The PDK used here is IHP SG13G2 with a modified .lib file: the timing, capacitance and power values were changed, while the .lef, .gds and wire RC files are unchanged. All results below are for the modified .lib, and differ from what the original PDK gives.

$ cat config.mk
export PLATFORM = ihp-sg13g2
export DESIGN_NAME = fp_sum_feeder
export DESIGN_NICKNAME = d
export VERILOG_FILES = /design/src/rtl/fp_sum_pkg.sv /design/src/rtl/fp_lane_buffer.sv /design/src/rtl/fp_sum_feeder.sv
export SDC_FILE = /design/constraint.sdc
export NUM_CORES = 2
export LEC_CHECK = 0
export ABC_AREA = 1
export BUFFER_PORTS_ARGS = -buffer_cell sg13g2_buf_2
export CAP_MARGIN = 40
export CELL_PAD_IN_SITES_DETAIL_PLACEMENT = 1
export CELL_PAD_IN_SITES_GLOBAL_PLACEMENT = 2
export CORE_MARGIN = 18
export CORE_UTILIZATION = 35
export DETAILED_ROUTE_END_ITERATION = 8
export LIB_FILES = /design/modified/sg13g2_stdcell_typ_1p20V_25C.lib
export PLACE_DENSITY = 0.79
export SLEW_MARGIN = 10
export SYNTH_ARGS = -nofsm -noshare
export SYNTH_HDL_FRONTEND = slang
export SYNTH_HIERARCHICAL = 1
export SYNTH_SLANG_ARGS = --single-unit
$ cat constraint.sdc
create_clock -name aclk -period 1.1 [get_ports aclk]
set_clock_uncertainty 0.15 [all_clocks]
set_input_delay 0.055 -clock aclk [delete_from_list [all_inputs] [get_ports aclk]]
set_output_delay 0.055 -clock aclk [all_outputs]
set_load 0.02 [all_outputs]
$ cat src/rtl/fp_sum_pkg.sv
// Shared definitions for the fp_sum front-end: lane geometry, FP32 zero and the feeder FSM states.
package fp_sum_pkg;

   localparam int LANES = 16;
   localparam int FP_W = 32;
   localparam int CNT_W = 5;
   localparam int WAIT_W = 4;
   localparam logic [FP_W-1:0] FP_ZERO = 32'h0;

   typedef enum logic [1:0] {
      FILL  = 2'd0,
      ISSUE = 2'd1,
      WAIT  = 2'd2,
      OUT   = 2'd3
   } state_t;

endpackage

$ cat src/rtl/fp_lane_buffer.sv
// 16x32 shadow register: one lane written per accepted word, all lanes cleared together.
module fp_lane_buffer
   import fp_sum_pkg::*;
(
   input  logic                  aclk,
   input  logic                  aresetn,
   input  logic                  wr_en,
   input  logic [3:0]            wr_idx,
   input  logic [FP_W-1:0]       wr_data,
   input  logic                  clr,
   output logic [LANES*FP_W-1:0] lane_data
);

   genvar gi;
   generate
      for (gi = 0; gi < LANES; gi++) begin : g_lane
         logic [FP_W-1:0] lane_reg;

         always_ff @(posedge aclk or negedge aresetn) begin
            if (!aresetn) begin
               lane_reg <= FP_ZERO;
            end else if (clr) begin
               lane_reg <= FP_ZERO;
            end else if (wr_en && (wr_idx == 4'(gi))) begin
               lane_reg <= wr_data;
            end
         end

         assign lane_data[gi*FP_W +: FP_W] = lane_reg;
      end
   endgenerate

endmodule

$ cat src/rtl/fp_sum_feeder.sv
// Packs FP32 operands into 16-lane groups for fp_sum_module, sequences accumulation
// across a packet, waits out the pipeline and returns one sum per packet.
module fp_sum_feeder
   import fp_sum_pkg::*;
#(
   parameter int LATENCY = 5
) (
   input  logic                  aclk,
   input  logic                  aresetn,
   input  logic [FP_W-1:0]       s_axis_tdata,
   input  logic                  s_axis_tvalid,
   output logic                  s_axis_tready,
   input  logic                  s_axis_tlast,
   output logic [LANES*FP_W-1:0] op_data,
   output logic                  op_en,
   output logic                  op_acc,
   input  logic [FP_W-1:0]       res_in,
   output logic [FP_W-1:0]       m_axis_tdata,
   output logic                  m_axis_tvalid,
   input  logic                  m_axis_tready
);

   state_t                  state_reg, state_next;
   logic [CNT_W-1:0]        cnt_reg;
   logic [WAIT_W-1:0]       wait_reg;
   logic                    grp_reg;
   logic                    last_reg;
   logic                    tready_reg, tready_next;
   logic                    op_en_reg, op_en_next;
   logic                    tvalid_reg, tvalid_next;
   logic                    op_acc_reg;
   logic [LANES*FP_W-1:0]   op_data_reg;
   logic [FP_W-1:0]         m_tdata_reg;
   logic [LANES*FP_W-1:0]   buf_data;
   logic [LANES*FP_W-1:0]   grp_data;
   logic                    accept;
   logic                    close_grp;
   logic                    wait_done;

   assign accept    = tready_reg && s_axis_tvalid;
   assign close_grp = accept && (s_axis_tlast || (cnt_reg == CNT_W'(LANES - 1)));
   assign wait_done = (state_reg == WAIT) && (wait_reg == WAIT_W'(LATENCY));

   fp_lane_buffer u_buf (
      .aclk      (aclk),
      .aresetn   (aresetn),
      .wr_en     (accept),
      .wr_idx    (cnt_reg[3:0]),
      .wr_data   (s_axis_tdata),
      .clr       (state_reg == ISSUE),
      .lane_data (buf_data)
   );

   // The closing word is still in flight to the buffer, so merge it directly into the issued group.
   genvar gi;
   generate
      for (gi = 0; gi < LANES; gi++) begin : g_merge
         assign grp_data[gi*FP_W +: FP_W] =
            (CNT_W'(gi) == cnt_reg) ? s_axis_tdata :
            (CNT_W'(gi) <  cnt_reg) ? buf_data[gi*FP_W +: FP_W] : FP_ZERO;
      end
   endgenerate

   always_ff @(posedge aclk or negedge aresetn) begin
      if (!aresetn) begin
         state_reg  <= FILL;
         tready_reg <= 1'b0;
         op_en_reg  <= 1'b0;
         tvalid_reg <= 1'b0;
      end else begin
         state_reg  <= state_next;
         tready_reg <= tready_next;
         op_en_reg  <= op_en_next;
         tvalid_reg <= tvalid_next;
      end
   end

   always_comb begin
      state_next = state_reg;
      case (state_reg)
         FILL:    if (close_grp) state_next = ISSUE;
         ISSUE:   state_next = WAIT;
         WAIT:    if (wait_done) state_next = last_reg ? OUT : FILL;
         OUT:     if (m_axis_tready) state_next = FILL;
         default: state_next = FILL;
      endcase
   end

   // Outputs are registered, so they are decoded from the state being entered.
   always_comb begin
      tready_next = (state_next == FILL);
      op_en_next  = (state_next == ISSUE) || (state_next == WAIT);
      tvalid_next = (state_next == OUT);
   end

   always_ff @(posedge aclk or negedge aresetn) begin
      if (!aresetn) begin
         cnt_reg     <= '0;
         wait_reg    <= '0;
         grp_reg     <= 1'b0;
         last_reg    <= 1'b0;
         op_acc_reg  <= 1'b0;
         op_data_reg <= '0;
         m_tdata_reg <= FP_ZERO;
      end else begin
         if (accept) begin
            cnt_reg <= cnt_reg + 1'b1;
         end
         if (close_grp) begin
            last_reg    <= s_axis_tlast;
            op_data_reg <= grp_data;
            op_acc_reg  <= grp_reg;
         end
         if (state_reg == ISSUE) begin
            cnt_reg  <= '0;
            grp_reg  <= 1'b1;
            wait_reg <= WAIT_W'(1);
         end else if (wait_done) begin
            wait_reg <= '0;
            if (last_reg) begin
               m_tdata_reg <= res_in;
               grp_reg     <= 1'b0;
            end
         end else if (state_reg == WAIT) begin
            wait_reg <= wait_reg + 1'b1;
         end
      end
   end

   assign s_axis_tready = tready_reg;
   assign op_en         = op_en_reg;
   assign op_acc        = op_acc_reg;
   assign op_data       = op_data_reg;
   assign m_axis_tdata  = m_tdata_reg;
   assign m_axis_tvalid = tvalid_reg;

endmodule

$ cat ihp-sg13g2_excerpts/config.mk
# From ihp-sg13g2/config.mk (excerpt)
# The design's config.mk overrides what is set with ?=.
export DONT_USE_CELLS += \
sg13g2_lgcp_1 \
sg13g2_sighold \
sg13g2_slgcp_1 \
sg13g2_dfrbp_2
export IO_PLACER_V ?= Metal2
export IO_PLACER_H ?= Metal3
export CORE_MARGIN ?= 17.5
export PLACE_DENSITY ?= 0.65
export MIN_ROUTING_LAYER    ?= Metal2
export MAX_ROUTING_LAYER    ?= Metal5
$ cat ihp-sg13g2_excerpts/tech.lef
# From ihp-sg13g2/lef/sg13g2_tech.lef (excerpt)
LAYER Metal1
  TYPE ROUTING ;
  DIRECTION HORIZONTAL ;
  PITCH 0.42 ;
  WIDTH 0.16 ;
END Metal1
LAYER Metal2
  TYPE ROUTING ;
  DIRECTION VERTICAL ;
  PITCH 0.48 ;
  WIDTH 0.20 ;
END Metal2
LAYER Metal3
  TYPE ROUTING ;
  DIRECTION HORIZONTAL ;
  PITCH 0.42 ;
  WIDTH 0.20 ;
END Metal3
LAYER Metal4
  TYPE ROUTING ;
  DIRECTION VERTICAL ;
  PITCH 0.48 ;
  WIDTH 0.20 ;
END Metal4
LAYER Metal5
  TYPE ROUTING ;
  DIRECTION HORIZONTAL ;
  PITCH 0.42 ;
  WIDTH 0.20 ;
END Metal5
# From ihp-sg13g2/lef/sg13g2_stdcell.lef (excerpt)
SITE CoreSite
  CLASS CORE ;
  SIZE 0.48 BY 3.78 ;
END CoreSite
$ cat ihp-sg13g2_excerpts/setRC.tcl
# From ihp-sg13g2/setRC.tcl (excerpt)
# Resistance in kohm and capacitance in pF, per um of wire. Final timing uses extracted values instead.
set_layer_rc -layer Metal2 -resistance 2.53519E-03 -capacitance 1.69121E-04
set_layer_rc -layer Metal3 -resistance 1.54329E-03 -capacitance 1.82832E-04
set_layer_rc -layer Metal4 -resistance 6.31424E-04 -capacitance 1.66454E-04
set_layer_rc -layer Metal5 -resistance 6.84051E-04 -capacitance 8.57431E-05
set_wire_rc -signal -resistance 2.07259E-03 -capacitance 1.73072E-04
set_wire_rc -clock -resistance 2.48603E-03 -capacitance 1.44812E-04
$ cat ihp-sg13g2_excerpts/modified/cells.lib
/* Modified .lib (not the original IHP SG13G2 values) */
/* An excerpt, not the whole library; the values are the modified ones that the flow read. It holds,
   for a selection of cell families, the type with the most total area after synthesis. Some cells
   of the worst setup path after synthesis are included. Delay tables are given for some arcs of
   that path, cut to the rows and columns near its slews and loads. Further tables are examples,
   with their first few index points only. Everything else is left out. */
/* /design/modified/sg13g2_stdcell_typ_1p20V_25C.lib (modified) */
library (sg13g2_stdcell_typ_1p20V_25C) {
  delay_model : table_lookup;
  capacitive_load_unit (1,pf);
  leakage_power_unit : "1pW";
  time_unit : "1ns";
  voltage_unit : "1V";
  nom_voltage : 1.2;
  power_lut_template (POWER_7x7ds1) {
    variable_1 : input_transition_time;
    variable_2 : total_output_net_capacitance;
  }
  lu_table_template (TIMING_DELAY_7x7ds1) {
    variable_1 : input_net_transition;
    variable_2 : total_output_net_capacitance;
  }
  power_lut_template (passive_POWER_7x1ds1) {
    variable_1 : input_transition_time;
  }
  cell (sg13g2_a21oi_1) {
    area : 9.072;
    cell_leakage_power : 262.152;
    pin (Y) {
      direction : "output";
      function : "!((A1*A2)+B1)";
      timing () {
        related_pin : "A1";
        timing_sense : negative_unate;
        timing_type : combinational;
        cell_rise (TIMING_DELAY_7x7ds1) {
          index_1 ("0.0186, 0.0966");
          index_2 ("0.001, 0.0234");
          values ( \
            "0.0389355, 0.148323", \
            "0.0602977, 0.175264" \
          );
        }
      }
    }
    pin (A1) {
      direction : "input";
      capacitance : 0.00289336;
    }
    pin (A2) {
      direction : "input";
      capacitance : 0.00292751;
    }
    pin (B1) {
      direction : "input";
      capacitance : 0.00276316;
    }
  }
  cell (sg13g2_and3_1) {
    area : 12.7008;
    cell_leakage_power : 372.521;
    pin (X) {
      direction : "output";
      function : "(A*B*C)";
      timing () {
        related_pin : "A";
        timing_sense : positive_unate;
        timing_type : combinational;
        cell_rise (TIMING_DELAY_7x7ds1) {
          index_1 ("0.0186, 0.0966, 0.174");
          index_2 ("0.001, 0.0234, 0.039");
          values ( \
            "0.0701223, 0.129096, 0.163387", \
            "0.094926, 0.154298, 0.188814", \
            "0.112982, 0.173552, 0.208085" \
          );
        }
      }
    }
    pin (A) {
      direction : "input";
      capacitance : 0.00210465;
    }
    pin (B) {
      direction : "input";
      capacitance : 0.00208696;
    }
    pin (C) {
      direction : "input";
      capacitance : 0.00209366;
    }
  }
  cell (sg13g2_buf_16) {
    area : 45.36;
    cell_leakage_power : 1981.11;
    pin (X) {
      direction : "output";
      function : "A";
    }
    pin (A) {
      direction : "input";
      capacitance : 0.0156859;
    }
  }
  cell (sg13g2_buf_8) {
    area : 23.5872;
    pin (X) {
      direction : "output";
      function : "A";
      timing () {
        related_pin : "A";
        timing_sense : positive_unate;
        timing_type : combinational;
        cell_rise (TIMING_DELAY_7x7ds1) {
          index_1 ("0.0186, 0.0966");
          index_2 ("0.001, 0.1872, 0.312");
          values ( \
            "0.039668, 0.0913848, 0.12253", \
            "0.0665117, 0.119063, 0.150103" \
          );
        }
      }
    }
    pin (A) {
      direction : "input";
      capacitance : 0.00788052;
    }
  }
  cell (sg13g2_dfrbpq_1) {
    area : 48.9888;
    cell_leakage_power : 913.824;
    pin (Q) {
      direction : "output";
      function : "IQ";
      timing () {
        related_pin : "CLK";
        timing_sense : non_unate;
        timing_type : rising_edge;
        cell_rise (TIMING_DELAY_7x7ds1) {
          index_1 ("0.0186, 0.0966");
          index_2 ("0.001, 0.0234");
          values ( \
            "0.167254, 0.237065", \
            "0.207455, 0.277881" \
          );
        }
      }
    }
    pin (CLK) {
      direction : "input";
      capacitance : 0.00301895;
      internal_power () {
        rise_power (passive_POWER_7x1ds1) {
          index_1 ("0.0186, 0.0966");
          values ( \
            "0.0129248, 0.0124728" \
          );
        }
      }
    }
    pin (D) {
      direction : "input";
      capacitance : 0.00154739;
    }
    pin (RESET_B) {
      direction : "input";
      capacitance : 0.00554446;
    }
    ff (IQ,IQN) {
      clear : "RESET_B'";
      clocked_on : "CLK";
      next_state : "D";
    }
  }
  cell (sg13g2_inv_1) {
    area : 5.4432;
    cell_leakage_power : 119.076;
    pin (Y) {
      direction : "output";
      function : "!(A)";
    }
    pin (A) {
      direction : "input";
      capacitance : 0.0025807;
    }
  }
  cell (sg13g2_inv_2) {
    area : 7.2576;
    pin (Y) {
      direction : "output";
      function : "!(A)";
      timing () {
        related_pin : "A";
        timing_sense : negative_unate;
        timing_type : combinational;
        cell_rise (TIMING_DELAY_7x7ds1) {
          index_1 ("0.0186, 0.0966");
          index_2 ("0.001, 0.0468, 0.078");
          values ( \
            "0.0207429, 0.0977904, 0.147957", \
            "0.0390497, 0.146991, 0.199169" \
          );
        }
      }
    }
    pin (A) {
      direction : "input";
      capacitance : 0.00510739;
    }
  }
  cell (sg13g2_mux2_1) {
    area : 18.144;
    cell_leakage_power : 596.14;
    pin (X) {
      direction : "output";
      function : "(!S*A0)+(S*A1)";
      timing () {
        related_pin : "A0";
        timing_sense : positive_unate;
        timing_type : combinational;
        cell_rise (TIMING_DELAY_7x7ds1) {
          index_1 ("0.0186, 0.0966");
          index_2 ("0.001, 0.0234, 0.039");
          values ( \
            "0.0598771, 0.1134, 0.147043", \
            "0.0867929, 0.140568, 0.174284" \
          );
        }
      }
    }
    pin (A0) {
      direction : "input";
      capacitance : 0.00319763;
    }
    pin (A1) {
      direction : "input";
      capacitance : 0.0033173;
    }
    pin (S) {
      direction : "input";
      capacitance : 0.00580786;
    }
  }
  cell (sg13g2_nand2_1) {
    area : 7.2576;
    cell_leakage_power : 124.306;
    pin (Y) {
      direction : "output";
      function : "!(A*B)";
      timing () {
        related_pin : "B";
        timing_sense : negative_unate;
        timing_type : combinational;
        cell_rise (TIMING_DELAY_7x7ds1) {
          index_1 ("0.0186, 0.0966");
          index_2 ("0.001, 0.0234");
          values ( \
            "0.0203889, 0.0694825", \
            "0.0402222, 0.102774" \
          );
        }
      }
      internal_power () {
        related_pin : "B";
        rise_power (POWER_7x7ds1) {
          index_1 ("0.0186, 0.0966");
          index_2 ("0.001, 0.0234, 0.039");
          values ( \
            "0.00234014, 0.00251714, 0.00248753", \
            "0.00215713, 0.00235383, 0.00236007" \
          );
        }
      }
    }
    pin (A) {
      direction : "input";
      capacitance : 0.00323224;
    }
    pin (B) {
      direction : "input";
      capacitance : 0.00333549;
    }
  }
  cell (sg13g2_nand2_2) {
    area : 10.8864;
    pin (Y) {
      direction : "output";
      function : "!(A*B)";
      timing () {
        related_pin : "A";
        timing_sense : negative_unate;
        timing_type : combinational;
        cell_fall (TIMING_DELAY_7x7ds1) {
          index_1 ("0.0966, 0.174, 0.3294");
          index_2 ("0.001, 0.0468");
          values ( \
            "0.0374714, 0.130811", \
            "0.0465537, 0.158499", \
            "0.0587783, 0.202061" \
          );
        }
      }
    }
    pin (A) {
      direction : "input";
      capacitance : 0.00626261;
    }
    pin (B) {
      direction : "input";
      capacitance : 0.00639871;
    }
  }
  cell (sg13g2_nor2_1) {
    area : 7.2576;
    cell_leakage_power : 103.654;
    pin (Y) {
      direction : "output";
      function : "!(A+B)";
    }
    pin (A) {
      direction : "input";
      capacitance : 0.00234132;
    }
    pin (B) {
      direction : "input";
      capacitance : 0.00224768;
    }
  }
  cell (sg13g2_nor3_2) {
    area : 16.3296;
    pin (Y) {
      direction : "output";
      function : "!(A+B+C)";
      timing () {
        related_pin : "C";
        timing_sense : negative_unate;
        timing_type : combinational;
        cell_rise (TIMING_DELAY_7x7ds1) {
          index_1 ("0.0186, 0.0966");
          index_2 ("0.001, 0.0468");
          values ( \
            "0.043057, 0.235779", \
            "0.0646605, 0.26304" \
          );
        }
      }
    }
    pin (A) {
      direction : "input";
      capacitance : 0.00443496;
    }
    pin (B) {
      direction : "input";
      capacitance : 0.00442889;
    }
    pin (C) {
      direction : "input";
      capacitance : 0.00429032;
    }
  }
  cell (sg13g2_o21ai_1) {
    area : 9.072;
    cell_leakage_power : 249.481;
    pin (Y) {
      direction : "output";
      function : "!((A1+A2)*B1)";
      timing () {
        related_pin : "A1";
        timing_sense : negative_unate;
        timing_type : combinational;
        cell_rise (TIMING_DELAY_7x7ds1) {
          index_1 ("0.0186, 0.0966");
          index_2 ("0.001, 0.0234");
          values ( \
            "0.0481259, 0.161011", \
            "0.0686508, 0.184343" \
          );
        }
      }
      internal_power () {
        related_pin : "B1";
        rise_power (POWER_7x7ds1) {
          index_1 ("0.0186, 0.0966");
          index_2 ("0.001, 0.0234");
          values ( \
            "0.00210589, 0.0027445", \
            "0.00191518, 0.002451" \
          );
        }
      }
    }
    pin (A1) {
      direction : "input";
      capacitance : 0.00259609;
    }
    pin (A2) {
      direction : "input";
      capacitance : 0.00257226;
    }
    pin (B1) {
      direction : "input";
      capacitance : 0.00247142;
    }
  }
}
The following results are with the modified .lib, not the original.
; ---- Cells and area after synthesis, for the excerpt's cell types
[synth_cell_usage]
columns = cell_type, count, total_area_um2
row1 = dfrbpq_1, 1073, 52565.0
row2 = nand2_1, 1437, 10429.2
row3 = o21ai_1, 1111, 10079.0
row4 = inv_1, 691, 3761.3
row5 = nand2_2, 272, 2961.1
row6 = buf_16, 41, 1859.8
row7 = nor2_1, 211, 1531.4
row8 = buf_8, 62, 1462.4
row9 = a21oi_1, 69, 626.0
row10 = inv_2, 6, 43.5
row11 = mux2_1, 1, 18.1
row12 = nor3_2, 1, 16.3
row13 = and3_1, 1, 12.7
row14 = other types (16), 967, 8802.3
row15 = total, 5943, 94168.0

; ---- Worst setup path after synthesis, arc by arc
; Ideal clock, no wire load.
[synth_path_start]
path_type = flip-flop to flip-flop
launch_clk_at_ns = 0.0000
[synth_path_arcs]
columns = cell_type, pins, edges, input_transition_ns, fanout, load_pF, cell_delay_ns
row1 = dfrbpq_1, CLK -> Q, rise -> rise, 0.0000, 2, 0.0233, 0.2270
row2 = nand2_1, A -> Y, rise -> fall, 0.1098, 5, 0.0176, 0.1089
row3 = inv_2, A -> Y, fall -> rise, 0.0924, 9, 0.0312, 0.1082
row4 = inv_2, A -> Y, rise -> fall, 0.0929, 1, 0.0042, 0.0453
row5 = nor3_2, C -> Y, fall -> rise, 0.0297, 4, 0.0255, 0.1495
row6 = nand2_2, A -> Y, rise -> fall, 0.1813, 6, 0.0234, 0.1026
row7 = inv_4, A -> Y, fall -> rise, 0.0810, 5, 0.0306, 0.0661
row8 = buf_8, A -> X, rise -> rise, 0.0562, 10, 0.0328, 0.0615
row9 = nand2_1, A -> Y, rise -> fall, 0.0222, 1, 0.0032, 0.0312
row10 = nand2_1, B -> Y, fall -> rise, 0.0313, 1, 0.0015, 0.0248
[synth_path_end]
arrival_time_ns = 0.9251
required_time_ns = 0.8271
setup_slack_ns = -0.0980

The following results are with the modified .lib, not the original.
==> results.txt <==
status: finished, violations left
failing checks: max-fanout violations, negative setup slack
top cells by area, synth: dfrbpq_1, nand2_1, o21ai_1
share of layout cells above drive strength 1: 31.8%
Final Hold Vio Count: 0
I/O pin count: 617
clock sink count: 1,073
All-Layer GR Usage: 12.3%
Slew HR: 88.1%
DR WL/cell: 39.1 um
ANT cells: 0
top-count cell post-synth: nand2_1
fin. max-slew vios: 0
Setup WS pre-CTS: -0.277 ns
Compound-Gate Fraction of Synth Area: 11.8%
initial core utilization: 35.3%
Die X: 555 um
largest net degree at the start of global routing: 17
Distinct cells, synth: 29
Power Density: 1420 nW/um^2
Cells after Synth: 5,943
crit path capture type: register
vias in the first global route: 49,932
commonest cells in the netlist: nand2_1, o21ai_1, dfrbpq_1
critical path fanouts, max: 8
mux share of post-synthesis cell area: 0.0193%
busiest grt layer: Metal2
Clock transition at path regs: 0.02 ns
Metal4 Resource Use GR: 0.341%
Ys Warns: 4
Hold WC Path Type: in -> reg
Post-Syn Area: 94,200 um^2
Mean Syn Cell Area: 15.8 um^2
DR pass1 iterations: 5
H-tree levels: 5
largest family of logic cells by synthesized area: simple AND/OR/NAND/NOR gates
Final min period: 1.31 ns
final net count: 7,962
count of input and output buffers: 616
pins over their fanout limit: 1
post-route ant nets: 0
xor and xnor area share after synthesis: 0%
WP data arrival: 1.31 ns
CTS tree: built
RSZ-0062 raised after global routing: yes
Final Cycle Share: 119%
Clock Path Buffers: 4
Worst Slack Setup Final: -0.211 ns
Die Ht: 555 um
fin util: 48.6%
Net Count, Synth: 6,012
CP Launch Type: register
Simple-Gate Fraction of Synth Area: 20.8%
initial antenna violation count: 2
Seq cells post-synth: 1,073
Leakage Power: 15,700 nW
final RePlAce weighted congestion: 0.546
Worst Tran Pin Value: 0.299 ns
Final setup viols: 1,030
core box area: 266,000 um^2
Seq/Total Area, Yosys: 55.8%
first-pass GRT wire length: 428 mm
# rows: 136
Root Buffer: buf_16
vias per cell: 6.10
TAP cells: 0
Most used DFF post-synth: dfrbpq_1
total wire length: 309 mm
post-synth top area share: 55.8%
Metal3 Use GR: 20.9%
Clk Latency, worst-skew pair: 0.30 ns
MaxCap Viol Count: 0
total number of vias: 48,167
IR drop worst, VDD: 52.7 mV
GRT overflow: 0
drt first-iter violations: 2,986
fmax: 0.763 GHz
area leader, netlist: dfrbpq_1
Metal2 Resource Use GR: 28.8%
DP HPWL: 239 mm
DRC viols: 0
Req. time, crit path: 1.10 ns
Num CTS Buffers: 184
WS Path Type: reg -> reg
Layout area overhead: 37.5%
die area: 308,000 um^2
==> routing by layer <==
| metal | up-vias | wire [um] |
|---|---|---|
| Metal5 | - | 82 |
| Metal4 | 15 | 10600 |
| Metal3 | 1138 | 143000 |
| Metal2 | 23405 | 155000 |
| Metal1 | 23609 | - |
==> through the flow <==
step	power, mW	hold slack, ns	std cells	TNS (ns)	area [um^2]
3_5_place_dp	130	0.0362	7448	-104.05	111000
6_report	183	0.112	7900	-134.16	130000
2_1_floorplan	107	-0.0133	5943	-1.68	94600
5_1_grt	189	0.0244	7900	-179.28	130000
4_1_cts	178	-0.0646	7806	-71.97	124000
3_3_place_gp	129	0.0331	7445	-78.80	111000
==> power by group <==
part / internal (mW) / total (mW) / switching, mW
Clock: 30.7 / 43.8 / 13.0
Sequential: 81.9 / 86.9 / 4.98
Combinational: 27.3 / 52.8 / 25.6
Total: 140 / 183 / 43.6
==> worst paths after layout <==
kind	startpoint	to	slack, ns	cells after the start
max reg2reg	cnt_reg[4]	op_data[303]	-0.21	13
min in group asynchronous	aresetn	op_data[141]	0.30	3
min reg2reg	op_data[10]	op_data[10]	0.13	2
max	cnt_reg[4]	op_data[303]	-0.21	13
max in group asynchronous	aresetn	op_data[301]	0.13	6
min	s_axis_tvalid	cnt_reg[1]	0.11	9
==> worst max-delay path: stages (launching register included) <==
cell	delay, ns
dfrbpq_2	0.19
buf_8	0.06
buf_8	0.05
inv_8	0.03
nand2_2	0.06
nor2_2	0.07
buf_2	0.07
nand2_2	0.08
buf_1	0.07
buf_2	0.05
buf_8	0.05
o21ai_1	0.12
nand2_2	0.07
o21ai_1	0.04
==> cell type report <==
cell class	instances	area, um^2
multi-input cells	3647	32100
clock buffers	192	8680
inverters	705	4040
repair buffers	2282	32100
flip-flops and latches	1073	52600
fillers	17489	137000
clock inverters	1	18.1
==> cell families (layout without fill, tap and decap cells) <==
kind of cell	Yosys count	count (layout)
AOI/OAI and AO/OA	1214	1214
buffers and inverters	1223	3180
DFF	1073	1073
muxes	1	1
and+or+nand+nor	2432	2432
==> cells in the final DEF (no fill, tap or decap) <==
cell	netlist	routed
dlygate4sd1_1	0	1
buf_8	62	417
inv_2	6	9
a21oi_1	69	56
nand3_1	461	461
buf_4	38	169
a21o_1	1	1
dfrbpq_2	0	7
buf_16	41	321
inv_16	0	2
dfrbpq_1	1073	1066
nand3b_1	1	1
nor3_1	5	2
nor2b_2	9	12
buf_1	172	540
nor2_1	211	167
o21ai_1	1111	1111
nand4_1	1	1
a22oi_1	32	32
inv_4	7	8
nand2_1	1437	1142
nor3_2	1	4
nor2_2	5	49
dlygate4sd3_1	0	99
nand2b_1	2	2
a21oi_2	1	14
dlygate4sd2_1	0	1
inv_1	691	679
and3_1	1	1
inv_8	1	8
buf_2	205	926
nand2_2	272	567
nor2b_1	26	23
mux2_1	1	1
==> what timing repair did <==
item                                    in CTS  in global routing
resized for setup                          319                555
hold buffers                               101                  0
endpoints found under the setup margin    1047               1054
setup buffers                               70                114
endpoints found under the hold margin      763                  0
pin swaps                                   63                184
(Power assumes the default switching activity.)
